--- src/rtl/count_game_ctrl_if.sv ---
// Counter-digit bus between count_game_ctrl (master) and its cascade of
// up/down counter digits (slave).
interface count_game_ctrl_if #(
    parameter int unsigned DIGITS = 2
);
    logic              ctr_ld;
    logic [DIGITS-1:0] ctr_cnt;
    logic              ctr_up;
    logic [DIGITS-1:0] ctr_tc;

    modport master (output ctr_ld, ctr_cnt, ctr_up, input ctr_tc);
    modport slave  (input ctr_ld, ctr_cnt, ctr_up, output ctr_tc);
endinterface

--- src/rtl/count_game_ctrl.sv ---
// Round controller for the counting game: sequences a cascade of 4-bit counter digits.
// Optional tap debounce is enabled by defining CNT_GAME_DEBOUNCE_EN.
module count_game_ctrl #(
    parameter int unsigned DIGITS     = 2,
    parameter logic [15:0] TIME_LIMIT = 16'd1000,
    parameter int unsigned DEB_CYCLES = 8
) (
    input  logic              inter_clk,
    input  logic              clr,
    input  logic              start,
    input  logic              dir,
    input  logic              tap,
    input  logic              tick,
    count_game_ctrl_if.master ctr,
    output logic [15:0]       timer,
    output logic [2:0]        state,
    output logic              win,
    output logic              lose
);

    if (DIGITS < 1 || DIGITS > 4) begin : g_bad_digits
        $error("count_game_ctrl: DIGITS must be in 1..4");
    end
    if (DEB_CYCLES < 1 || DEB_CYCLES > 255) begin : g_bad_deb
        $error("count_game_ctrl: DEB_CYCLES must be in 1..255");
    end

    typedef enum logic [2:0] {
        StIdle = 3'd0,
        StLoad = 3'd1,
        StArm  = 3'd2,
        StRun  = 3'd3,
        StWin  = 3'd4,
        StLose = 3'd5
    } state_e;

    state_e      state_q, state_d;
    logic [15:0] timer_q, timer_d;
    logic        up_q, up_d;
    logic        tap_s1_q, tap_s2_q, tap_edge_q;
    logic        count_en_q, count_en_d;
    logic        tap_clean;
    logic        all_tc;

    assign all_tc = &ctr.ctr_tc;

`ifdef CNT_GAME_DEBOUNCE_EN
    logic [7:0] deb_cnt_q;
    logic       deb_q;

    // deb_q follows the synchronized tap only after DEB_CYCLES consecutive disagreeing samples.
    always_ff @(posedge inter_clk or negedge clr) begin
        if (!clr) begin
            deb_cnt_q <= 8'd0;
            deb_q     <= 1'b0;
        end else if (tap_s2_q == deb_q) begin
            deb_cnt_q <= 8'd0;
        end else if (deb_cnt_q == 8'(DEB_CYCLES - 1)) begin
            deb_cnt_q <= 8'd0;
            deb_q     <= tap_s2_q;
        end else begin
            deb_cnt_q <= deb_cnt_q + 8'd1;
        end
    end

    assign tap_clean = deb_q;
`else
    assign tap_clean = tap_s2_q;
`endif

    always_ff @(posedge inter_clk or negedge clr) begin
        if (!clr) begin
            state_q <= StIdle;
        end else begin
            state_q <= state_d;
        end
    end

    always_ff @(posedge inter_clk or negedge clr) begin
        if (!clr) begin
            timer_q    <= 16'd0;
            up_q       <= 1'b1;
            tap_s1_q   <= 1'b0;
            tap_s2_q   <= 1'b0;
            tap_edge_q <= 1'b0;
            count_en_q <= 1'b0;
        end else begin
            timer_q    <= timer_d;
            up_q       <= up_d;
            tap_s1_q   <= tap;
            tap_s2_q   <= tap_s1_q;
            tap_edge_q <= tap_clean;
            count_en_q <= count_en_d;
        end
    end

    // Win beats timeout beats abort; taps never enter the state decision.
    always_comb begin
        state_d = state_q;
        unique case (state_q)
            StIdle: if (start) state_d = StLoad;
            StLoad: state_d = StArm;
            StArm:  state_d = StRun;
            StRun: begin
                if (all_tc) begin
                    state_d = StWin;
                end else if (tick && (timer_q == 16'd0)) begin
                    state_d = StLose;
                end else if (start) begin
                    state_d = StLoad;
                end
            end
            StWin, StLose: if (start) state_d = StLoad;
            default: state_d = StIdle;
        endcase
    end

    always_comb begin
        timer_d    = timer_q;
        up_d       = up_q;
        count_en_d = tap_clean & ~tap_edge_q & (state_q == StRun) & ~all_tc;
        if (state_q == StLoad) begin
            timer_d = TIME_LIMIT;
            up_d    = dir;
        end else if ((state_q == StRun) && tick && (timer_q != 16'd0)) begin
            timer_d = timer_q - 16'd1;
        end
    end

    always_comb begin
        logic carry;
        carry       = count_en_q;
        ctr.ctr_ld  = (state_q == StLoad);
        ctr.ctr_up  = up_q;
        ctr.ctr_cnt = '0;
        for (int i = 0; i < int'(DIGITS); i++) begin
            ctr.ctr_cnt[i] = carry & (state_q != StLoad);
            carry          = carry & ctr.ctr_tc[i];
        end
        timer = timer_q;
        state = state_q;
        win   = (state_q == StWin);
        lose  = (state_q == StLose);
    end

endmodule

--- src/flat_wrapper.sv ---
// flat-port wrapper written by rule: the top's interface ports become plain ports
module count_game_ctrl_flat 
#(
    parameter int unsigned DIGITS     = 2,
    parameter logic [15:0] TIME_LIMIT = 16'd1000,
    parameter int unsigned DEB_CYCLES = 8
)
  (inter_clk, clr, start, dir, tap, tick, timer, state, win, lose, ctr_ctr_ld, ctr_ctr_cnt, ctr_ctr_up, ctr_ctr_tc);
  count_game_ctrl_if #(.DIGITS(DIGITS)) ctr_i ();
  input  logic inter_clk;
  input  logic clr;
  input  logic start;
  input  logic dir;
  input  logic tap;
  input  logic tick;
  output logic [15:0] timer;
  output logic [2:0] state;
  output logic win;
  output logic lose;
  output wire logic [$bits(ctr_i.ctr_ld)-1:0] ctr_ctr_ld;
  output wire logic [$bits(ctr_i.ctr_cnt)-1:0] ctr_ctr_cnt;
  output wire logic [$bits(ctr_i.ctr_up)-1:0] ctr_ctr_up;
  input wire logic [$bits(ctr_i.ctr_tc)-1:0] ctr_ctr_tc;
  assign ctr_ctr_ld = ctr_i.ctr_ld;
  assign ctr_ctr_cnt = ctr_i.ctr_cnt;
  assign ctr_ctr_up = ctr_i.ctr_up;
  assign ctr_i.ctr_tc = ctr_ctr_tc;
  count_game_ctrl #(.DIGITS(DIGITS), .TIME_LIMIT(TIME_LIMIT), .DEB_CYCLES(DEB_CYCLES)) u_core (.inter_clk(inter_clk), .clr(clr), .start(start), .dir(dir), .tap(tap), .tick(tick), .ctr(ctr_i), .timer(timer), .state(state), .win(win), .lose(lose));
endmodule
--- config.mk ---
export PLATFORM = asap7
export DESIGN_NAME = count_game_ctrl_flat
export DESIGN_NICKNAME = d
export VERILOG_FILES = /design/src/rtl/count_game_ctrl_if.sv /design/src/rtl/count_game_ctrl.sv /design/src/flat_wrapper.sv
export SDC_FILE = /design/constraint.sdc
export NUM_CORES = 1
export LEC_CHECK = 0
export ABC_CLOCK_PERIOD_IN_PS = 360
export BUFFER_PORTS_ARGS = -buffer_cell BUFx2_ASAP7_75t_R
export CAP_MARGIN = 20
export CORE_MARGIN = 2
export CORE_UTILIZATION = 56
export CORNER = TC
export CTS_BUF_LIST = BUFx4_ASAP7_75t_R
export DETAILED_ROUTE_END_ITERATION = 6
export PLACE_DENSITY = 0.91
export SLEW_MARGIN = 15
export SYNTH_ARGS = -nofsm -noshare
export SYNTH_HDL_FRONTEND = slang
export SYNTH_SLANG_ARGS = --single-unit
--- constraint.sdc ---
# times in ps, capacitances in fF
create_clock -name inter_clk -period 360 [get_ports inter_clk]
set_input_delay 72 -clock inter_clk [delete_from_list [all_inputs] [get_ports inter_clk]]
set_output_delay 72 -clock inter_clk [all_outputs]
set_load 2 [all_outputs]
==> results of run 1 <==
==> sequential cells by signal, indices dropped and copies added (netlist names) <==
name and count:
u_core.count_en_q 1, u_core.ctr.ctr_up 1, u_core.tap_edge_q 1, u_core.state 3, u_core.tap_s1_q 1, u_core.tap_clean 1, u_core.timer 16
==> worst max-delay path by stage <==
stage,slack [ps],endpoint,cells after the start
floorplan,62,ctr_ctr_cnt[1],7
global placement,80,ctr_ctr_ld,4
detailed placement,78,u_core.timer[12]$_DFFE_PN0P_,5
CTS,18,ctr_ctr_ld,4
global route,11,ctr_ctr_ld,4
finish,19,ctr_ctr_ld,4
==> placed cells by master (no fill, tap or decap), types with 4 or more instances in the layout <==
| cell | count |
|---|---|
| AND2x2 | 5 |
| AND3x1 | 9 |
| AND4x1 | 10 |
| AO21x1 | 4 |
| BUFx2 | 32 |
| DFFASRHQNx1 | 24 |
| INVx1 | 22 |
| NAND2x1 | 7 |
| NOR2x1 | 5 |
| OA21x2 | 4 |
| OR3x1 | 4 |
| OR4x1 | 5 |
| TIEHIx1 | 24 |
| XNOR2x2 | 7 |
==> per-stage QoR <==
stage,utilization,cells,setup slack [ps]
after floorplan,-,157,61.6
after global placement,0.717,229,80.3
after detailed placement,0.717,229,78.5
after CTS,0.727,232,18.0
after global routing,0.727,232,10.9
final,0.727,232,18.8
==> where the power goes <==
| part | switching, uW | internal (uW) | leakage [uW] |
|---|---|---|---|
| combinational | 76.2 | 60.1 | 0.0136 |
| clock | 22.2 | 15.3 | 0.000358 |
| sequential | 17.4 | 82.8 | 0.00410 |
| total | 116 | 158 | 0.0180 |
==> area by class of cell <==
| class | count | area [um2] |
|---|---|---|
| tie | 24 | 1.05 |
| clock buffer | 3 | 0.306 |
| fill | 176 | 9.04 |
| tap | 42 | 1.22 |
| multi-input combinational | 79 | 8.59 |
| inverter | 25 | 1.17 |
| timing repair buffer | 35 | 2.60 |
| sequential | 24 | 9.10 |
==> layer usage <==
metal | vias up | wire [um] | track usage
M7 | - | 0 | 0
M6 | 0 | 0 | 0
M5 | 0 | 21 | 0.0246
M4 | 24 | 30 | 0.0131
M3 | 94 | 201 | 0.102
M2 | 766 | 138 | 0.0945
M1 | 537 | - | -
==> logic make-up after synthesis <==
logic type	synth area share
AND/OR/NAND/NOR	0.268
buffers and inverters	0.0864
XOR/XNOR	0.0579
AO/OA/AOI/OAI	0.116
flip-flops	0.469
other	0.00225
==> critical path, delay by kind of cell (launching register included) <==
| family | cells | cell delay (ps) |
|---|---|---|
| flops | 1 | 89 |
| buf+inv | 3 | 74 |
| simple gates | 1 | 51 |
==> flow_summary.toml, run 1 <==
[setup_path]
path_class = "reg2out"
critPathMaxStageDelay_ps = 89
crit_path_start = "u_core.state[0]$_DFF_PN0_"
crit_path_max_fanout = 10
critical_path.slowest_cell = "DFFASRHQNx1"
worstReg2RegStart = "u_core.timer[0]$_DFFE_PN0P_"
crit_chain = "OR2x2 > INVx2 > BUFx3 > BUFx2"
startpoint_type = "flip-flop"
timing.reg2reg.setup_slack_ps = 73
reg2regPathDepth = 5
cp.arrival_ps = 269
r2r_end = "u_core.timer[12]$_DFFE_PN0P_"
critPathRequiredTime_ps = 288
worstSetupEndpointType = "output port"

[finish]
areaGrowthSynthToFinish_pct = 23.8
final_area_um2 = 24.0
fin_nets = 200
diodes = 0
drive_gt1_frac = 0.342

[sta]
hold_viol_final = 0
rsz0062_at_grt = "false"
setup_violations = 0
finalClockSkew_ps = 2.56
min_period_ps = 341
hold_ws_ps = 17.2
fmax_ghz = 2.93
min_period_over_period = 0.948
maxSlewViolCount = 0
tns_ps = 0
worst_pin_slew_ps = 106
slew_headroom = 0.667

[route]
drt_iter0_drc = 25
routed_wl_um = 392
drt-wirelength-per-cell_um = 1.69
drt-pass1-iter-count = 2
viasPerCell = 6.13
drc = 0
num_vias = 1421
ant_nets = 0

[cts]
cts.sinks = 24
numCtsBuffers = 3
post_cts_resized = 0
cts_max_level = 1
postCtsHoldBufs = 0
clockBufferDepth = 2
cts.clk_slew.worst_paths_ps = 24
cts_tree = "done"
cts_setup_buffers = 0
clock_latency_ps = 53
root_buffer = "BUFx4"

[global_routing]
grt_max_degree = 25
grt_first_pass_wirelength_um = 620
grt_pass1_vias = 1320
grt.overflow.total = 0
grt_use_total = 0.0483

[synth]
synthArstFlopShare = 1.00
synth.avg_cell_area_um2 = 0.145
synth.most_common_cell = "DFFASRHQNx1"
yosys-top-cells-area = "DFFASRHQNx1 (47%), XNOR2x2 (5.8%), AND4x1 (5.3%)"
synth.yosys.seq_area_share = 0.469
ys_types = 33
synthTopCellsByCount = "DFFASRHQNx1 (24), INVx1 (22), AND4x1 (10), AND3x1 (9)"
synthFlopType = "DFFASRHQNx1"
synth_top_area_share = 0.469
syn_inst = 134
synth-seq-cells = 24
netlist_area_um2 = 19.4
yosys_warnings = 1
yosys.area.top_type = "DFFASRHQNx1"

[power]
p_per_area_nw_per_um2 = 11400
leakagePower_uw = 0.0180
vdd_ir_drop_max_uv = 7050
total_power_uw = 274

[floorplanning]
core_area_um2 = 33.1
ios = 33
initial_core_util = 0.587
die_w_um = 9.89
die_area_um2 = 97.7
num_rows = 21
die_h_um = 9.89

[hold_path]
holdCritPathClass = "in2reg"
holdPathEnd = "u_core.tap_s1_q$_DFF_PN0_"
hold_path_depth = 1
hp-start = "tap"

[placement]
dpl_cell_area_um2 = 23.7
routabilityCongestion = 0.489
numPortBuffers = 32
dp_hpwl_um = 302

[outcome]
status = "complete, no violations"

[job]
drv_cap = 0
Power figures use the tool's default switching activity.
==> run 2: changes to the inputs <==
GPL_ROUTABILITY_DRIVEN = 0   (was default)
REMOVE_ABC_BUFFERS = 1   (was default)
==> run 2 against run 1 <==
Net effect:
- clock skew up 0.70 ps
- wire length decreased by 2.0%
- combinational power barely moved
- clock-buffer cell count unchanged
- die area stayed put
- via count down 1.4%
- worst setup slack better by 1.8 ps
- global-route usage grew 0.051 points
- largest power group unchanged
- highest routed layer unchanged
==> flow_summary.toml, run 2 (synthesis results as in run 1) <==
[finish]
fin_nets = 200
largest_reg_flops = 16
final_area_um2 = 24.0
multiInputGateArea_um2 = 8.59
areaGrowthSynthToFinish_pct = 23.8
seq_area_um2 = 9.10
layout.cells.most_common_list = "BUFx2 (32), DFFASRHQNx1 (24), TIEHIx1 (24)"
drive_gt1_frac = 0.342
fill_cells = 179
diodes = 0
layout_commonest_cell = "BUFx2"
post-route-util = 0.727

[outcome]
status = "complete, no violations"

[sta]
finalClockSkew_ps = 3.26
maxSlewViolCount = 0
min_period_over_period = 0.943
hold_viol_final = 0
rsz0062_at_grt = "false"
tns_ps = 0
worst_pin_slew_ps = 104
min_period_ps = 339
setup_violations = 0
slew_headroom = 0.676
fmax_ghz = 2.95

[setup_path]
crit_path_max_fanout = 10
critPathRequiredTime_ps = 288
crit_chain = "OR2x2 > INVx2 > BUFx3 > BUFx2"
cp.depth = 4
crit_buf_inv = 3
path_class = "reg2out"
critPathMaxStageDelay_ps = 87
r2r_end = "u_core.timer[12]$_DFFE_PN0P_"
reg2regPathDepth = 5
path_delay_family = "flip-flops"
critical_path.slowest_cell = "DFFASRHQNx1"
timing.reg2reg.setup_slack_ps = 73
cp-endpoint = "ctr_ctr_ld"
crit_path_start = "u_core.state[0]$_DFF_PN0_"
cp.arrival_ps = 267
worstSetupEndpointType = "output port"
worstReg2RegStart = "u_core.timer[0]$_DFFE_PN0P_"
startpoint_type = "flip-flop"

[global_routing]
grt_use_total = 0.0488
grt.overflow.total = 0
grt_pass1_vias = 1300
grt_first_pass_wirelength_um = 628
grt_max_degree = 25

[cts]
clock_latency_ps = 53
cts_setup_buffers = 0
root_buffer = "BUFx4"
post_cts_resized = 0
numCtsBuffers = 3
cts.clk_slew.worst_paths_ps = 24
clockBufferDepth = 2
cts.sinks = 24
cts_max_level = 1
postCtsHoldBufs = 0
cts_tree = "done"

[route]
drt-wirelength-per-cell_um = 1.66
drc = 0
wl_m4_um = 32
ant_nets = 0
drt-pass1-iter-count = 4
routed_wl_um = 384
route.m3.wl_um = 197
drt_iter0_drc = 38
num_vias = 1401
viasPerCell = 6.04
drt-m2-wl_um = 138

[floorplanning]
die_w_um = 9.89
core_area_um2 = 33.1
die_h_um = 9.89
die_area_um2 = 97.7
num_rows = 21
ios = 33
initial_core_util = 0.587

[power]
vdd_ir_drop_max_uv = 8050
p_per_area_nw_per_um2 = 11300
leakagePower_uw = 0.0180

[hold_path]
hp-start = "tap"
holdCritPathClass = "in2reg"

[placement]
dp_hpwl_um = 318
numPortBuffers = 32
dpl_cell_area_um2 = 23.7

[job]
drv_cap = 0
==> run 2: cell counts in the layout (fill, tap and decap cells not counted) <==
Identical to the previous run, type by type.
==> run 2: worst reg2reg max path, stage delays in order (launching register included) <==
cell         delay [ps]
DFFASRHQNx1          75
AND4x2               55
AND4x1               47
AND5x1               49
XNOR2x2              28
AND2x4               18
==> run 2: metal layers <==
layer  part of all wire  GRT usage  up-vias
M1                    -          -      537
M2                 0.36      0.103      746
M3                 0.51     0.0989       92
M4                0.083     0.0189       26
M5                0.042     0.0167        0
M6                    0          0        0
M7                    0          0        -
==> run 2: through the flow <==
stage	instances	worst slack (ps)	hold WS [ps]	power [uW]
5_1_grt	232	13.9	15.0	283
6_report	232	20.6	16.9	272
4_1_cts	232	21.5	17.4	273
2_1_floorplan	152	50.9	45.3	198
3_5_place_dp	229	79.2	49.6	237
3_3_place_gp	229	83.7	48.5	235
==> run 2: layout make-up <==
type                       instances  share of cell area
sequential                        24               0.379
multi-input combinational         79               0.357
tap                               42              0.0510
inverter                          25              0.0485
timing repair buffer              35               0.108
clock buffer                       3              0.0127
tie                               24              0.0437
==> run 2: how the worst min path moves through the flow <==
| stage | cells past startpoint | slack [ps] | to |
|---|---|---|---|
| 2_1_floorplan | 0 | 45 | u_core.ctr.ctr_up$_DFFE_PN1P_ |
| 5_1_grt | 1 | 15 | u_core.tap_s1_q$_DFF_PN0_ |
| 3_5_place_dp | 1 | 50 | u_core.tap_clean$_DFF_PN0_ |
| 4_1_cts | 1 | 17 | u_core.tap_s1_q$_DFF_PN0_ |
| 6_report | 1 | 17 | u_core.tap_s1_q$_DFF_PN0_ |
| 3_3_place_gp | 1 | 49 | u_core.tap_clean$_DFF_PN0_ |
==> run 2: where the power goes <==
group / total (uW) / switching, uW / internal, uW
sequential: 100 / 17.3 / 82.8
combinational: 135 / 74.5 / 60.1
clock: 36.9 / 21.7 / 15.3
==> run 3: changes to the inputs <==
ABC_CLOCK_PERIOD_IN_PS = 300   (was 360)
CORE_UTILIZATION = 36   (was 56)
PLACE_DENSITY = 0.68   (was 0.91)
clock period = 300 ps   (was 360 ps; I/O delays follow)
==> run 3 against run 2 <==
Net effect:
- non-clock buffer count increased by 16
- register-to-register slack got worse by 63 ps
- clock-buffer cell count unchanged
- critical path type unchanged
==> flow_summary.toml, run 3 (synthesis results as in run 1) <==
[setup_path]
cp.arrival_ps = 234
r2r_end = "u_core.timer[3]$_DFFE_PN0P_"
critical_path.slowest_cell = "DFFASRHQNx1"
critPathRequiredTime_ps = 240
timing.reg2reg.setup_slack_ps = 10
crit_chain = "NAND2x1 > OR2x2 > INVx2 > NOR2x1 > AND2x2 > BUFx3"
path_delay_family = "simple AND/OR/NAND/NOR gates"
path_class = "reg2out"
reg2regPathDepth = 7
crit_buf_inv = 2
crit_path_max_fanout = 2
worstSetupEndpointType = "output port"
critPathMaxStageDelay_ps = 68
startpoint_type = "flip-flop"
worstReg2RegStart = "u_core.state[2]$_DFF_PN0_"

[sta]
finalClockSkew_ps = 4.18
maxSlewViolCount = 0
slew_headroom = 0.668
setup_violations = 0
rsz0062_at_grt = "true"
setup_slack_ps = 6.36
min_period_over_period = 0.979
min_period_ps = 294
tns_ps = 0
fmax_ghz = 3.41
hold_viol_final = 0
worst_pin_slew_ps = 106

[floorplanning]
ios = 33
num_rows = 26
initial_core_util = 0.379
die_w_um = 11.3
die_area_um2 = 129
die_h_um = 11.3
core_area_um2 = 51.2

[placement]
dp_hpwl_um = 325
place_inst = 248
numPortBuffers = 32
dpl_cell_area_um2 = 24.8
dp_slack_ps = 25.3

[route]
ant_nets = 0
num_vias = 1439
routed_wl_um = 407
drt-pass1-iter-count = 4
viasPerCell = 5.56
drc = 0
drt_iter0_drc = 33
drt-wirelength-per-cell_um = 1.57

[power]
leakagePower_uw = 0.0207
vdd_ir_drop_max_uv = 3630
p_per_area_nw_per_um2 = 14000

[cts]
cts.sinks = 24
clock_latency_ps = 55
cts_tree = "done"
numCtsBuffers = 3
cts_max_level = 1
cts.clk_slew.worst_paths_ps = 28
clockBufferDepth = 2
root_buffer = "BUFx4"

[finish]
layout_commonest_cell = "BUFx2"
diodes = 0
fin_cells = 259
layout.cells.most_common_list = "BUFx2 (31), DFFASRHQNx1 (24), TIEHIx1 (24)"
drive_gt1_frac = 0.396
largest_reg_flops = 16
fin_nets = 216
final_area_um2 = 25.8
post-route-util = 0.505
areaGrowthSynthToFinish_pct = 33.1

[hold_path]
holdCritPathClass = "in2async"

[global_routing]
grt_use_total = 0.0401
grt_first_pass_wirelength_um = 661
grt.overflow.total = 0
grt_pass1_vias = 1363
grt_max_degree = 25

[job]
drv_cap = 0

[outcome]
status = "complete, no violations"
## run 3: changes by cell type in the layout (fill, tap and decap cells not counted)
cell    previous run  this run
BUFx2             32        31
BUFx3              3        19
BUFx4f             0         1
INVx3              0         1
## run 3: final cells by class
cell class                      count  area, um2
Clock buffer                        3      0.306
Multi-Input combinational cell     79       8.59
Inverter                           25       1.17
Sequential cell                    24       9.10
Tap cell                           52       1.52
Timing Repair Buffer               51       4.04
Fill cell                         289       25.3
Tie cell                           24       1.05
Clock inverter                      1     0.0729
## run 3: power by group
part / internal, uW / switching (uW) / leakage [uW] / total (uW)
combinational: 95.8 / 104 / 0.0162 / 199
clock: 19.7 / 30.8 / 0.000435 / 50.4
sequential: 99.1 / 12.1 / 0.00410 / 111
total: 215 / 146 / 0.0207 / 361
## run 3: worst register-to-register path, stage by stage (launching register included)
cell and delay [ps]:
DFFASRHQNx1 67, BUFx3 22, BUFx3 19, INVx4 8, OR4x1 59, OR4x1 53, OR3x1 33, AO21x2 24
## run 3: worst max-delay path by stage
stage | start | end | slack, ps | cells after the start
2_1_floorplan | u_core.state[1]$_DFF_PN0_ | ctr_ctr_cnt[1] | 3 | 5
3_3_place_gp | u_core.timer[1]$_DFFE_PN0P_ | u_core.timer[12]$_DFFE_PN0P_ | 29 | 5
3_5_place_dp | u_core.timer[1]$_DFFE_PN0P_ | u_core.timer[12]$_DFFE_PN0P_ | 25 | 5
4_1_cts | u_core.state[2]$_DFF_PN0_ | ctr_ctr_ld | 3 | 5
5_1_grt | u_core.state[1]$_DFF_PN0_ | ctr_ctr_cnt[1] | -2 | 6
6_report | u_core.state[1]$_DFF_PN0_ | ctr_ctr_cnt[1] | 6 | 6
## run 3: per-stage QoR
| step | power [uW] | hold slack [ps] |
|---|---|---|
| global route | 377 | 16.7 |
| global placement | 296 | 46.9 |
| detailed placement | 297 | 47.2 |
| finish | 361 | 16.6 |
| floorplan | 237 | 33.3 |
| CTS | 354 | 1.53 |
## run 3: repair_timing
action / 4_1_cts / 5_1_grt
setup buffers: 3 / 3
pin swaps: 1 / 2
cloned: 0 / 0
resized for setup: 0 / 3
endpoints found under the hold margin: 0 / 1
hold buffers: 0 / 1
setup endpoints to repair: 2 / 2
## run 3: routing by layer
layer / track usage / wire [um]
M2: 0.0831 / 158
M3: 0.0778 / 189
M4: 0.0268 / 49
M5: 0.00820 / 9
M6: 0 / 0
M7: 0 / 0
